## config.mk

```make
export PLATFORM = asap7
export DESIGN_NAME = usb_cmd_parser
export DESIGN_NICKNAME = d
export VERILOG_FILES = /design/src/rtl/usb_cmd_pkg.sv /design/src/rtl/usb_cmd_payload_buf.sv /design/src/rtl/usb_cmd_parser.sv
export SDC_FILE = /design/constraint.sdc
export NUM_CORES = 1
export LEC_CHECK = 0
export ABC_AREA = 1
export BUFFER_PORTS_ARGS = -buffer_cell BUFx2_ASAP7_75t_R
export CORE_ASPECT_RATIO = 1.2
export CORE_UTILIZATION = 30
export CORNER = BC
export DETAILED_ROUTE_END_ITERATION = 16
export GPL_TIMING_DRIVEN = 0
export PLACE_DENSITY_LB_ADDON = 0.15
export SYNTH_ARGS = -nofsm -noshare
export SYNTH_HDL_FRONTEND = slang
export SYNTH_SLANG_ARGS = --single-unit
```

## constraint.sdc

```tcl
# times in ps, capacitances in fF
create_clock -name clk -period 370 [get_ports clk]
set_input_delay 74 -clock clk [delete_from_list [all_inputs] [get_ports clk]]
set_output_delay 74 -clock clk [all_outputs]
set_load 2 [all_outputs]
```

## src/rtl/usb_cmd_pkg.sv

```systemverilog
// rtl/usb_cmd_pkg.sv - shared encodings for the USB command parser
package usb_cmd_pkg;

  typedef enum logic [2:0] {
    ST_IDLE,
    ST_CMD,
    ST_ADDR,
    ST_LEN,
    ST_PAYLOAD,
    ST_CSUM,
    ST_COMMIT
  } state_t;

  localparam logic [7:0] SYNC_BYTE = 8'hA5;
  localparam logic [7:0] CMD_WRITE = 8'h01;

  localparam logic [1:0] ERR_CSUM    = 2'd0;
  localparam logic [1:0] ERR_CMD     = 2'd1;
  localparam logic [1:0] ERR_LEN     = 2'd2;
  localparam logic [1:0] ERR_TIMEOUT = 2'd3;

endpackage

```

## src/rtl/usb_cmd_payload_buf.sv

```systemverilog
// rtl/usb_cmd_payload_buf.sv - packet payload holding buffer
// One write port filled during PAYLOAD, one combinational read port used while committing.
module usb_cmd_payload_buf #(
  parameter int MAX_LEN = 16,
  parameter int IDX_W   = 4
) (
  input  logic             clk,
  input  logic             wr_en,
  input  logic [IDX_W-1:0] wr_idx,
  input  logic [7:0]       wr_data,
  input  logic [IDX_W-1:0] rd_idx,
  output logic [7:0]       rd_data
);

  logic [7:0] mem [MAX_LEN];

  always_ff @(posedge clk) begin
    if (wr_en) begin
      mem[wr_idx] <= wr_data;
    end
  end

  // Out-of-range indices only occur for non-power-of-two depths and are never consumed.
  assign rd_data = (int'(rd_idx) < MAX_LEN) ? mem[rd_idx] : 8'h00;

endmodule

```

## src/rtl/usb_cmd_parser.sv

```systemverilog
// rtl/usb_cmd_parser.sv - frames USB command packets and commits checksum-verified register writes
module usb_cmd_parser
  import usb_cmd_pkg::*;
#(
  parameter int MAX_LEN        = 16,
  parameter int TIMEOUT_CYCLES = 1000000
) (
  input  logic       clk,
  input  logic       rst_n,
  input  logic       rx_valid,
  input  logic [7:0] rx_data,
  output logic       rx_ready,
  output logic       reg_wr_en,
  output logic [7:0] reg_addr,
  output logic [7:0] reg_wdata,
  output logic       pkt_ok,
  output logic       pkt_err,
  output logic [1:0] err_code,
  output logic       busy
);

  localparam int IDX_W = (MAX_LEN > 1) ? $clog2(MAX_LEN) : 1;
  localparam int TMR_W = $clog2(TIMEOUT_CYCLES + 1);
  localparam logic [TMR_W-1:0] TMR_LAST  = TMR_W'(TIMEOUT_CYCLES - 1);
  localparam logic [7:0]       MAX_LEN_B = 8'(MAX_LEN);

  state_t           state;
  logic [7:0]       sum;
  logic [7:0]       base_addr;
  logic [7:0]       len;
  logic [7:0]       idx;
  logic [TMR_W-1:0] timer;
  logic             xfer;
  logic             in_pkt;
  logic             timeout;
  logic             buf_we;
  logic [7:0]       sum_nxt;
  logic [7:0]       buf_rdata;

  assign xfer    = rx_valid & rx_ready;
  assign in_pkt  = (state != ST_IDLE) && (state != ST_COMMIT);
  assign sum_nxt = sum + rx_data;
  // Timeout is judged on the idle count alone, so a byte arriving in that cycle is dropped.
  assign timeout = in_pkt && (timer == TMR_LAST);
  assign buf_we  = xfer && (state == ST_PAYLOAD) && !timeout;
  assign busy    = (state != ST_IDLE);

  usb_cmd_payload_buf #(
    .MAX_LEN (MAX_LEN),
    .IDX_W   (IDX_W)
  ) u_buf (
    .clk     (clk),
    .wr_en   (buf_we),
    .wr_idx  (idx[IDX_W-1:0]),
    .wr_data (rx_data),
    .rd_idx  (idx[IDX_W-1:0]),
    .rd_data (buf_rdata)
  );

  always_ff @(posedge clk or negedge rst_n) begin
    if (!rst_n) begin
      state     <= ST_IDLE;
      sum       <= 8'h00;
      base_addr <= 8'h00;
      len       <= 8'h00;
      idx       <= 8'h00;
      timer     <= '0;
      rx_ready  <= 1'b1;
      reg_wr_en <= 1'b0;
      reg_addr  <= 8'h00;
      reg_wdata <= 8'h00;
      pkt_ok    <= 1'b0;
      pkt_err   <= 1'b0;
      err_code  <= ERR_CSUM;
    end else begin
      pkt_ok    <= 1'b0;
      pkt_err   <= 1'b0;
      reg_wr_en <= 1'b0;

      if (in_pkt && !xfer) begin
        timer <= timer + 1'b1;
      end else begin
        timer <= '0;
      end

      if (xfer && state != ST_IDLE) begin
        sum <= sum_nxt;
      end

      if (timeout) begin
        state    <= ST_IDLE;
        pkt_err  <= 1'b1;
        err_code <= ERR_TIMEOUT;
      end else begin
        case (state)
          ST_IDLE: begin
            sum <= 8'h00;
            if (xfer && rx_data == SYNC_BYTE) begin
              state <= ST_CMD;
            end
          end
          ST_CMD: begin
            if (xfer) begin
              if (rx_data == CMD_WRITE) begin
                state <= ST_ADDR;
              end else begin
                state    <= ST_IDLE;
                pkt_err  <= 1'b1;
                err_code <= ERR_CMD;
              end
            end
          end
          ST_ADDR: begin
            if (xfer) begin
              base_addr <= rx_data;
              state     <= ST_LEN;
            end
          end
          ST_LEN: begin
            if (xfer) begin
              len <= rx_data;
              idx <= 8'h00;
              if (rx_data == 8'h00) begin
                state <= ST_CSUM;
              end else if (rx_data > MAX_LEN_B) begin
                state    <= ST_IDLE;
                pkt_err  <= 1'b1;
                err_code <= ERR_LEN;
              end else begin
                state <= ST_PAYLOAD;
              end
            end
          end
          ST_PAYLOAD: begin
            if (xfer) begin
              if (idx == len - 8'd1) begin
                idx   <= 8'h00;
                state <= ST_CSUM;
              end else begin
                idx <= idx + 8'd1;
              end
            end
          end
          ST_CSUM: begin
            if (xfer) begin
              if (sum_nxt != 8'h00) begin
                state    <= ST_IDLE;
                pkt_err  <= 1'b1;
                err_code <= ERR_CSUM;
              end else if (len == 8'h00) begin
                state  <= ST_IDLE;
                pkt_ok <= 1'b1;
              end else begin
                // First write issues on the same edge so COMMIT spans exactly LEN cycles.
                state     <= ST_COMMIT;
                rx_ready  <= 1'b0;
                reg_wr_en <= 1'b1;
                reg_addr  <= base_addr;
                reg_wdata <= buf_rdata;
                pkt_ok    <= (len == 8'd1);
                idx       <= 8'd1;
              end
            end
          end
          ST_COMMIT: begin
            if (idx == len) begin
              state    <= ST_IDLE;
              rx_ready <= 1'b1;
              idx      <= 8'h00;
            end else begin
              reg_wr_en <= 1'b1;
              reg_addr  <= base_addr + idx;
              reg_wdata <= buf_rdata;
              pkt_ok    <= (idx + 8'd1 == len);
              idx       <= idx + 8'd1;
            end
          end
          default: begin
            state    <= ST_IDLE;
            rx_ready <= 1'b1;
          end
        endcase
      end
    end
  end

endmodule

```

# After elaboration in Yosys (flattened, before gate mapping)
# Memories as Yosys holds them, arrays and structs flattened.
# Cells that the tools add are included.
[word_totals]
reg_bits = 77
mem_bits_rw = 128
inputBits = 11
output_inout_bits = 23
word_cells = 155
n_memories = 1
[memory_table]
columns = ["name", "words", "word_bits", "rd", "rd_ports_with_merged_regs", "write_ports", "line_no", "text"]
rows = [
  ["u_buf.mem", 16, 8, 1, 0, 1, "usb_cmd_payload_buf.sv:15", "logic [7:0] mem [MAX_LEN];"],
]
[classes]
add_sub_neg = 5
order_cmp = 1
n_eq_ne = 33
muxes = 74
bitwise_logic = 3
n_reduce_logical = 25
[op_table]
columns = ["op", "n"]
rows = [
  ["$mux 8", 18],
  ["$mux 3", 13],
  ["$ne 3x3->1 const B", 12],
  ["$pmux 8 s2", 2],
  ["$pmux 8 s4", 1],
  ["$eq 8x8->1", 3],
  ["$mux 1", 24],
  ["$pmux 3 s7", 1],
  ["$add 20x1->20 const B", 1],
  ["$eq 20x20->1 const B", 1],
  ["$mux 20", 1],
  ["$mux 2", 9],
  ["$add 8x8->8", 2],
  ["$eq 8x1->1 const B", 2],
  ["$logic_not 8->1", 2],
  ["$reduce_and 8->1", 2],
  ["$ne 2x2->1 const B", 7],
  ["$reduce_and 6->1", 2],
  ["$eq 3x3->1 const B", 3],
  ["$add 8x1->8 const B", 1],
  ["$eq 8x8->1 const B", 1],
  ["$gt 8x5->1 const B", 1],
  ["$reduce_bool 4->1", 2],
  ["$reduce_bool 8->1", 1],
  ["17 further kinds", 29],
]

# Logic depth before layout (Yosys ltp)
# Gate-level depths: netlist of the first run.
[depth]
depth_word = 7
depth_mapped = 16
mapped_depth_nobuf = 15

# Hierarchy
# A second synthesis of the first run with hierarchy kept.
[hier_totals]
cells_unflattened = 1365
hier_area_um2 = 181.856
[modules_own_cells]
columns = ["mod", "instances", "cells_per_inst", "area_each_um2", "seq_area_each_um2"]
rows = [
  ["usb_cmd_payload_buf", 1, 721, 96.301, 37.325],
  ["usb_cmd_parser", 1, 644, 85.555, 29.189],
]

# Least setup slack after synthesis of the first run
# No wires, ideal clock.
[synth_path]
path_kind = "input to register"
startpoint = "input port rx_data[1]"
endpoint = "register idx[5]"
setup_time_ps = 15.0
arrival_ps = 333.8
required_ps = 355.0
setup_slack_ps = 21.2
path_stages = 16
n_path_buf = 4
cell_sequence = "BUFx6f > INVx3 > BUFx6f > BUFx2 > FAx1 > NOR2x1 > INVx1 > NOR2x1 > OAI21x1 > NOR2x1 > NAND2x1 > NOR3x1 > AOI21x1 > BUFx6f > OAI21x1 > NAND2x1"
[synth_via]
elab_chain_len = 4
[synth_lines]
columns = ["item", "line_no", "text"]
rows = [
  ["from (decl)", "usb_cmd_parser.sv:11", "input logic [7:0] rx_data,"],
  ["$add 8x8->8", "usb_cmd_parser.sv:42", "assign sum_nxt = sum + rx_data;"],
  ["$reduce_bool 8->1", "usb_cmd_parser.sv:146", "if (sum_nxt != 8'h00) begin"],
  ["$ne 2x2->1 (no source line)", "n/a", ""],
  ["$reduce_and 7->1 (no source line)", "n/a", ""],
  ["to (signal assigned)", "usb_cmd_parser.sv:140", "idx <= idx + 8'd1;"],
  ["to (signal assigned)", "usb_cmd_parser.sv:175", "idx <= idx + 8'd1;"],
  ["to (decl)", "usb_cmd_parser.sv:31", "logic [7:0] idx;"],
]
# No other way between the ends.
# A chain may end at the register's enable or synchronous reset.

# Worst setup path in the final report of the first run
[layout_path]
startpoint = "input port rx_data[1]"
endpoint = "register idx[7]"
# The elaborated chain is that of the path after synthesis.

==> key figures, run 1 <==
Outcome
  – Status: finished, final reports clean

Logic synthesis
  – Xor/xnor share of the synthesized area: 0.0378
  – Post-Syn Area: 182 um^2
  – Compound-Gate Fraction of Synth Area: 0.214
  – Post-synthesis cell count: 1,441
  – Syn avg cell area: 0.126 um^2
  – Synth async-reset ratio: 0.376
  – Sequential-to-total area share from yosys stat: 0.365
  – Yosys top cell area share: 0.205
  – Simple-gate share of the synthesized area: 0.266
  – Synth area leader: DFFHQNx1
  – Yosys warning count: 1
  – Adder-Cell Fraction of Synth Area: 0.00816
  – Dominant cells by area after synthesis: DFFHQNx1, DFFASRHQNx1, NOR2x1
  – Top_reg_cell synth: DFFHQNx1
  – Largest family of logic cells by synthesized area: simple AND/OR/NAND/NOR gates
  – #FFs+latches synth: 205
  – Post-synthesis cell type count: 40

Power
  – Total chip power: 2.00 mW
  – Peak supply drop: 3.70 mV
  – PwrDens: 10,000 nW/um^2
  – Leak: 124 nW

Floorplan
  – Die footprint: 711 um^2
  – Die Y: 29.0 um
  – Ports: 34
  – # rows: 99
  – Die X: 24.5 um
  – Floorplan core area: 600 um^2
  – Starting Density: 0.304

Global route
  – Total GRT Usage: 0.0784
  – First-pass GRT wire length: 6.81 mm
  – Global route total overflow: 0
  – Pin count of the biggest net entering global routing: 78
  – Vias in the first global route: 11,337

Drt
  – DRT iter0 DRCs: 190
  – Via count: 12,476
  – M4 wire len: 233 um
  – # DRC: 0
  – WL M3: 2.41 mm
  – Antenna viol nets, final: 0
  – Total Wirelength: 4.59 mm
  – Avg WL per Cell: 2.60 um
  – Routed vias/inst: 7.06
  – DRT Pass-1 Iters: 4
  – M2 Wirelength: 1.88 mm

CTS
  – H-tree depth: 1
  – CTS tree: built
  – Cts repair resizes: 0
  – Clock slew seen by the registers of the worst setup and hold paths: 12 ps
  – Maximum clock path buffer count: 3
  – CTS Sinks: 205
  – Post-CTS Setup Bufs: 0
  – CTS Root Cell: BUFx8
  – Worst-skew pair later-pin latency: 65 ps
  – CTS Buf Count: 14
  – Cts hold-fix bufs: 0

Cells and area
  – Layout Utilization: 0.332
  – Antenna cells: 0
  – Commonest non-fill, non-tap cell in the layout: INVx1
  – Post-layout nets: 1,577
  – Share of layout cells above drive strength 1: 0.189
  – Area of the multi-input gates: 96.0 um^2
  – Filler cells: 2,900
  – Cell area after layout: 199 um^2
  – Most frequent cells in the layout: INVx1, NOR2x1, AND3x1, DFFHQNx1, AOI21x1
  – Sequential Area: 66.5 um^2
  – Area Overhead vs Synth: 9.33%

Setup path
  – Critical-path maximum fanout: 10
  – Type of the worst setup path: input port to flip-flop
  – Reg-to-reg slack, setup: 37 ps
  – CP required: 417 ps
  – FF-to-FF path depth: 14
  – WP data arrival: 390 ps
  – Critical Path Sink Type: flip-flop
  – Critical Path Start Type: input port

Place
  – I/O Buffers: 27
  – Pre-CTS WS: -33.7 ps
  – Post-DP Area: 193 um^2
  – RePlAce Congestion: 0.561
  – Dpl hpwl: 3.35 mm

Timing
  – Max_slew headroom: 0.148
  – Final period util: 0.927
  – Fin worst setup slack: 27.1 ps
  – Slew Viols, Final: 0
  – Endpoints failing setup: 0
  – RSZ-0062 raised after global routing: no
  – Final hold vios: 0
  – Least-Margin Pin Slew: 273 ps
  – Layout Skew: 7.15 ps
  – Fmax: 2920 MHz
  – Final setup TNS: 0 ps
  – Final Critical Period: 343 ps

Job
  – Max-cap violations: 0

Min path
  – Hold Path Depth: 3
  – Min-delay worst type: input port to flip-flop
routing by layer:
layer,vias up,share of wire,track usage
M1,4812,-,-
M3,430,0.52,0.171
M4,47,0.051,0.0111
M7,-,0,0
M2,7187,0.41,0.185
M6,0,0,0
M5,0,0.015,0.0108
sequential cells by signal (all words and copies together) (netlist names):
signal and count:
reg_wdata 8, state 3, err_code 2, u_buf.mem 128, idx 8, reg_wr_en 1, timer 20, sum 8
reg_addr 8, rx_ready 1, base_addr 8, pkt_err 1, pkt_ok 1, len 8
path summary, 6_finish.rpt:
kind / startpoint / to
hold / removal: rx_data[1] / u_buf.mem[15][1]$_DFFE_PP_
setup / recovery: rx_data[1] / idx[7]$_DFFE_PN0P_
min in group asynchronous: rst_n / timer[9]$_DFF_PN0_
hold reg to reg: u_buf.mem[15][3]$_DFFE_PP_ / u_buf.mem[15][3]$_DFFE_PP_
max in group asynchronous: rst_n / rx_ready$_DFFE_PN1P_
setup reg to reg: sum[0]$_DFF_PN0_ / idx[7]$_DFFE_PN0P_
critical path: stages:
cell,delay (ps)
BUFx6f,13
INVx3,7
BUFx6f,16
BUFx2,34
FAx1,60
NOR2x1,20
INVx1,11
NOR2x1,11
OAI21x1,7
NOR2x1,9
NAND2x1,14
NOR3x1,16
AOI21x1,33
BUFx6f,27
OAI21x1,10
NAND2x1,11
cell usage after synthesis (2+ instances only):
cell type / number
OR4x1: 7
BUFx6f: 11
BUFx4: 4
NOR2x2: 6
BUFx2: 59
OA211x2: 2
FAx1: 6
NAND2x2: 9
XNOR2x2: 16
OA21x2: 57
AO22x1: 33
AO221x1: 32
OAI22x1: 2
MAJx2: 2
XOR2x2: 27
AOI22x1: 16
NOR3x1: 5
DFFHQNx1: 128
INVx2: 3
DFFASRHQNx1: 77
BUFx5: 4
OAI21x1: 50
NAND2x1: 92
BUFx4f: 7
AO21x1: 28
AOI21x1: 112
AND4x1: 9
INVx1: 229
AND2x2: 13
AND5x1: 4
NOR2x1: 190
INVx3: 3
BUFx3: 19
NAND3x1: 27
AND3x1: 147
power by group:
group	leakage, nW	internal [mW]	switching [mW]
clock	5.79	0.442	0.321
combinational	90.8	0.190	0.257
sequential	27.5	0.764	0.0247
per-stage QoR:
step	hold slack [ps]	instances
after global placement	35.0	1742
final	29.6	1766
after CTS	25.2	1766
after detailed placement	35.2	1742
after global routing	27.4	1766
after floorplan	34.1	1517
logic make-up (layout without fill, tap and decap cells):
logic type / count (synthesis) / count (layout)
AND/OR/NAND/NOR: 512 / 512
AO/OA/AOI/OAI: 332 / 332
XOR/XNOR: 43 / 43
adder cells (fa/ha/maj): 8 / 8
flip-flops: 205 / 205
buffers and inverters: 340 / 391
other: 1 / 77
cell type report:
class                   count  share of cell area
clock buffers              23              0.0296
well taps                 198              0.0290
flip-flops and latches    205               0.334
tie cells                  77              0.0169
plain buffers             104              0.0465
inverters                 236              0.0527
clock inverters             1            0.000293
multi-input cells         895               0.481
repair buffers             27             0.00988
(Power assumes the default switching activity.)
==> inputs of run 2 (changes only) <==
Settings changed: SYNTH_HIERARCHICAL set to 1, SYNTH_MINIMUM_KEEP_SIZE set to 0.
==> key figures, run 2 <==
Logic synthesis
  – Post-synth top cells: NAND2x1, INVx1, DFFHQNx1
  – Cell with the most instances after synthesis: NAND2x1
  – #FFs+latches synth: 205
  – Synth area leader: DFFHQNx1
  – Synth async-reset ratio: 0.376
  – Dominant cells by area after synthesis: DFFHQNx1, DFFASRHQNx1, NAND2x1
  – Post-Syn Area: 182 um^2
  – Yosys top cell area share: 0.205
  – Syn avg cell area: 0.133 um^2
  – Post-synthesis cell type count: 46
  – Post-synthesis cell count: 1,365
  – Sequential-to-total area share from yosys stat: 0.366
  – Yosys warning count: 33
  – Top_reg_cell synth: DFFHQNx1

Drt
  – DRT Pass-1 Iters: 4
  – M4 wire len: 153 um
  – WL M3: 2.36 mm
  – Total Wirelength: 4.42 mm
  – Antenna viol nets, final: 0
  – Avg WL per Cell: 2.60 um
  – DRT iter0 DRCs: 146
  – M2 Wirelength: 1.83 mm
  – Routed vias/inst: 6.91
  – # DRC: 0
  – Via count: 11,731

Floorplan
  – # rows: 99
  – Die footprint: 709 um^2
  – Die Y: 29.0 um
  – Die X: 24.5 um
  – Ports: 34
  – Floorplan core area: 599 um^2
  – Starting Density: 0.304

Setup path
  – Type of the worst setup path: flip-flop to flip-flop
  – Critical Path Sink Type: flip-flop
  – WP data arrival: 387 ps
  – Critical-path maximum fanout: 6
  – Critical Path Start Type: flip-flop
  – CP required: 417 ps

Power
  – Clock share of power: 0.340
  – PwrDens: 10,400 nW/um^2
  – Comb pwr share: 0.276
  – P_int: 1.36 mW
  – Sw Pwr: 0.713 mW
  – Leak: 134 nW
  – Peak supply drop: 3.39 mV
  – Sequential share of power: 0.384
  – Sw frac: 0.345

Cells and area
  – Largest regs: u_buf/mem (128), timer (20)
  – Most frequent cells in the layout: NAND2x1, INVx1, DFFHQNx1, NOR2x1, OA21x2
  – Filler cells: 2,865
  – Post-layout nets: 1,509
  – Commonest non-fill, non-tap cell in the layout: NAND2x1
  – Largest register by flop count: u_buf/mem
  – Max reg flops: 128
  – Antenna cells: 0
  – Share of layout cells above drive strength 1: 0.245
  – Area Overhead vs Synth: 9.61%

CTS
  – Cts repair resizes: 0
  – Worst-skew pair later-pin latency: 66 ps
  – Post-CTS Setup Bufs: 0
  – H-tree depth: 1
  – CTS Sinks: 205
  – Cts hold-fix bufs: 0
  – CTS Buf Count: 14
  – CTS tree: built
  – Maximum clock path buffer count: 3
  – Clock slew seen by the registers of the worst setup and hold paths: 14 ps
  – CTS Root Cell: BUFx8

Place
  – Pre-CTS WS: -13.2 ps
  – RePlAce Congestion: 0.560
  – Dpl hpwl: 3.28 mm
  – I/O Buffers: 33

Timing
  – Max_slew headroom: 0.700
  – Layout Skew: 6.68 ps
  – RSZ-0062 raised after global routing: no
  – Least-Margin Pin Slew: 96.2 ps
  – Fmax: 2940 MHz
  – Hold slack: 4.01 ps
  – Final Critical Period: 340 ps
  – Final period util: 0.920
  – Final hold vios: 0
  – Slew Viols, Final: 0
  – Final setup TNS: 0 ps
  – Fin worst setup slack: 29.7 ps
  – Endpoints failing setup: 0

Global route
  – Vias in the first global route: 10,890
  – Global route total overflow: 0
  – Pin count of the biggest net entering global routing: 78
  – Total GRT Usage: 0.0754
  – First-pass GRT wire length: 6.54 mm

Job
  – Max-cap violations: 0

Outcome
  – Status: finished, final reports clean

Min path
  – Min-delay worst type: input port to async pin
run 2: cell types whose count changed in the layout (fill, tap and decap cells not counted), moves of 22 or more:
cell | before | now
AND3x1 | 147 | 29
AO21x1 | 28 | 60
AO221x1 | 32 | 0
AO22x1 | 33 | 7
BUFx2 | 88 | 54
INVx1 | 229 | 131
NAND2x1 | 92 | 250
NAND2x2 | 9 | 31
NOR2x1 | 190 | 125
OA21x2 | 57 | 118
OAI21x1 | 50 | 74
run 2: layout make-up:
class | count | area [um^2] | share of cell area
Timing Repair Buffer | 35 | 3.05 | 0.0153
Clock buffer | 22 | 5.16 | 0.0259
Clock inverter | 2 | 0.160 | 0.000805
Sequential cell | 205 | 66.5 | 0.334
Tie cell | 77 | 3.37 | 0.0169
Inverter | 143 | 6.53 | 0.0328
Multi-Input combinational cell | 945 | 99.9 | 0.501
Tap cell | 198 | 5.77 | 0.0290
Buffer | 71 | 8.85 | 0.0444
run 2: cells by family after synthesis:
kind of cell,share of synthesized area
other,0.000241
adders and majority gates,0.00673
and+or+nand+nor,0.283
DFF,0.366
buffers and inverters,0.0845
AOI/OAI and AO/OA,0.224
xor gates and xnor gates,0.0355
run 2: routing by layer:
metal,up-vias,share of wire,GRT usage
M1,4539,-,-
M2,6808,0.41,0.173
M3,340,0.53,0.169
M4,44,0.035,0.0102
M5,0,0.015,0.00998
M6,0,0,0
M7,-,0,0
run 2: power groups by stage:
stage          Sequential, mW  Clock (mW)  Combinational (mW)
2_1_floorplan           0.813           0               0.487
3_3_place_gp            0.817           0               0.571
3_5_place_dp            0.817           0               0.573
4_1_cts                 0.795       0.714               0.574
5_1_grt                 0.794       0.740               0.601
6_report                0.793       0.703               0.572
run 2: through the flow:
| step | instance area, um^2 | util | cells | power, mW |
|---|---|---|---|---|
| floorplan | 185 | - | 1441 | 1.30 |
| global placement | 193 | 0.323 | 1672 | 1.39 |
| detailed placement | 193 | 0.323 | 1672 | 1.39 |
| CTS | 199 | 0.332 | 1696 | 2.08 |
| global route | 199 | 0.333 | 1698 | 2.13 |
| finish | 199 | 0.333 | 1698 | 2.07 |
run 2: worst paths after layout:
path / slack, ps / end / cells past startpoint / startpoint
max in group asynchronous: 270 / reg_wdata[3]$_DFFE_PN0P_ / 3 / rst_n
hold / removal: 4 / sum[6]$_DFF_PN0_ / 1 / rst_n
setup / recovery: 30 / reg_addr[6]$_DFFE_PN0P_ / 14 / idx[1]$_DFFE_PN0P_
setup reg to reg: 30 / reg_addr[6]$_DFFE_PN0P_ / 14 / idx[1]$_DFFE_PN0P_
hold reg to reg: 44 / timer[14]$_DFF_PN0_ / 1 / timer[14]$_DFF_PN0_
min in group clk: 32 / u_buf/mem[6][2]$_DFFE_PP_ / 2 / rx_data[2]
run 2: critical path, stage by stage (launching register included):
cell and delay [ps]:
DFFASRHQNx1 61, INVx2 29, FAx1 21, INVx1 13, FAx1 14, INVx1 15, FAx1 15, INVx1 15
FAx1 25, FAx1 26, XNOR2x2 29, AND2x2 14, XOR2x2 24, NAND3x1 11, NAND2x2 8
==> inputs of run 3 (changes only) <==
Settings changed: CORE_UTILIZATION 30 to 55.
==> key figures, run 3 (synthesis results as in run 2) <==
Outcome
  – Status: finished, final reports clean

Cells and area
  – Area Overhead vs Synth: 9.00%
  – Max reg flops: 128
  – Largest regs: u_buf/mem (128), timer (20)
  – Share of layout cells above drive strength 1: 0.254
  – Non-Filler Instances: 1,665
  – Sequential Area: 66.5 um^2
  – Post-layout nets: 1,518
  – Commonest non-fill, non-tap cell in the layout: NAND2x1
  – Filler cells: 1,770
  – Antenna cells: 0
  – Largest register by flop count: u_buf/mem
  – Area of the multi-input gates: 99.9 um^2
  – Most frequent cells in the layout: NAND2x1, INVx1, DFFHQNx1, NOR2x1, OA21x2

CTS
  – H-tree depth: 1
  – Worst-skew pair later-pin latency: 72 ps
  – CTS Sinks: 205
  – Post-CTS Setup Bufs: 0
  – CTS tree: built
  – Clock slew seen by the registers of the worst setup and hold paths: 13 ps
  – CTS Root Cell: BUFx4
  – Maximum clock path buffer count: 3
  – CTS Buf Count: 25
  – Cts repair resizes: 0
  – Cts hold-fix bufs: 0

Timing
  – Final Critical Period: 355 ps
  – Max_slew headroom: 0.0994
  – Layout Skew: 5.49 ps
  – RSZ-0062 raised after global routing: no
  – Final setup TNS: 0 ps
  – Endpoints failing setup: 0
  – Final period util: 0.961
  – Fmax: 2810 MHz
  – Slew Viols, Final: 0
  – Least-Margin Pin Slew: 288 ps
  – Final hold vios: 0

Setup path
  – FF-to-FF Start: idx[1]$_DFFE_PN0P_
  – Critical-path maximum fanout: 6
  – Reg-to-reg slack, setup: 15 ps
  – WP data arrival: 412 ps
  – FF-to-FF path depth: 14
  – Critical Path Start Type: flip-flop
  – CP required: 427 ps
  – Critical Path Sink Type: flip-flop
  – Critical R2R Capture: reg_addr[6]$_DFFE_PN0P_
  – Type of the worst setup path: flip-flop to flip-flop

Drt
  – Via count: 11,768
  – # DRC: 0
  – Total Wirelength: 3.79 mm
  – DRT Pass-1 Iters: 3
  – DRT iter0 DRCs: 194
  – Routed vias/inst: 7.07
  – Avg WL per Cell: 2.28 um
  – Antenna viol nets, final: 0

Place
  – Dpl hpwl: 2.83 mm
  – Placed Cells: 1,620
  – RePlAce Congestion: 0.583
  – I/O Buffers: 33

Global route
  – Global route total overflow: 0
  – Total GRT Usage: 0.114
  – Vias in the first global route: 10,685
  – First-pass GRT wire length: 5.83 mm
  – Pin count of the biggest net entering global routing: 78

Power
  – Sw Pwr: 0.696 mW
  – Sequential share of power: 0.381
  – P_int: 1.39 mW
  – Peak supply drop: 6.54 mV
  – Comb pwr share: 0.270
  – Clock share of power: 0.348
  – PwrDens: 10,500 nW/um^2
  – Sw frac: 0.334
  – Leak: 133 nW

Min path
  – Min-delay worst type: input port to flip-flop
  – Min-delay src: rx_data[2]
  – Hold Path Depth: 2
  – Worst Hold End: u_buf/mem[7][2]$_DFFE_PP_

Floorplan
  – Die footprint: 408 um^2
  – Die X: 18.6 um
  – Starting Density: 0.558
  – Die Y: 21.9 um
  – Floorplan core area: 326 um^2
  – Ports: 34
  – # rows: 73

Job
  – Max-cap violations: 0
[run 3: cell count changes in the layout (fill, tap and decap cells not counted), sizes merged]
cell  before  now
BUF      128  144
INV      145  148
[run 3: worst max path at each step]
| stage | start | to | slack, ps | cells past startpoint |
|---|---|---|---|---|
| floorplan | idx[1]$_DFFE_PN0P_ | reg_addr[6]$_DFFE_PN0P_ | 42 | 14 |
| global placement | rx_data[1] | reg_addr[3]$_DFFE_PN0P_ | -4 | 14 |
| detailed placement | rx_data[1] | reg_addr[3]$_DFFE_PN0P_ | -6 | 13 |
| CTS | idx[1]$_DFFE_PN0P_ | reg_addr[6]$_DFFE_PN0P_ | 15 | 14 |
| global route | idx[1]$_DFFE_PN0P_ | reg_addr[7]$_DFFE_PN0P_ | 1 | 15 |
| finish | idx[1]$_DFFE_PN0P_ | reg_addr[6]$_DFFE_PN0P_ | 15 | 14 |
[run 3: metrics by stage]
step           total power, mW   util  hold slack (ps)  area [um^2]  worst slack [ps]
2_1_floorplan             1.30      -             42.0          185              41.9
3_3_place_gp              1.37  0.589             44.2          192             -4.11
3_5_place_dp              1.38  0.589             44.0          192             -5.89
4_1_cts                   2.09  0.609             21.1          198              15.2
5_1_grt                   2.14  0.609             20.4          198              1.04
6_report                  2.08  0.609             23.8          198              14.6
[run 3: layout make-up]
type / instances / share of cell area
Tie cell: 77 / 0.0170
Inverter: 143 / 0.0329
Buffer: 71 / 0.0446
Tap cell: 146 / 0.0215
Sequential cell: 205 / 0.336
Clock inverter: 5 / 0.00191
Clock buffer: 40 / 0.0303
Multi-Input combinational cell: 945 / 0.504
Timing Repair Buffer: 33 / 0.0121
[run 3: critical path, stage by stage (launching register included)]
cell and delay, ps:
DFFASRHQNx1 57, INVx1 42, FAx1 25, INVx1 14
FAx1 15, INVx1 15, FAx1 15, INVx1 16
FAx1 26, FAx1 26, XNOR2x2 29, AND2x2 14
XOR2x2 24, NAND3x1 11, NAND2x2 8
[run 3: power by group through the flow]
stage / logic [mW] / clock network, mW / registers, mW
finish: 0.563 / 0.725 / 0.794
global route: 0.585 / 0.759 / 0.796
CTS: 0.563 / 0.733 / 0.795
detailed placement: 0.561 / 0 / 0.817
global placement: 0.558 / 0 / 0.816
floorplan: 0.487 / 0 / 0.813
[run 3: routing by layer]
| layer | vias to the layer above | wire length (um) | global-route usage |
|---|---|---|---|
| M7 | - | 0 | 0 |
| M6 | 0 | 0 | 0 |
| M5 | 0 | 76 | 0.0178 |
| M4 | 63 | 228 | 0.0136 |
| M3 | 491 | 2110 | 0.265 |
| M2 | 6647 | 1370 | 0.249 |
| M1 | 4567 | - | - |
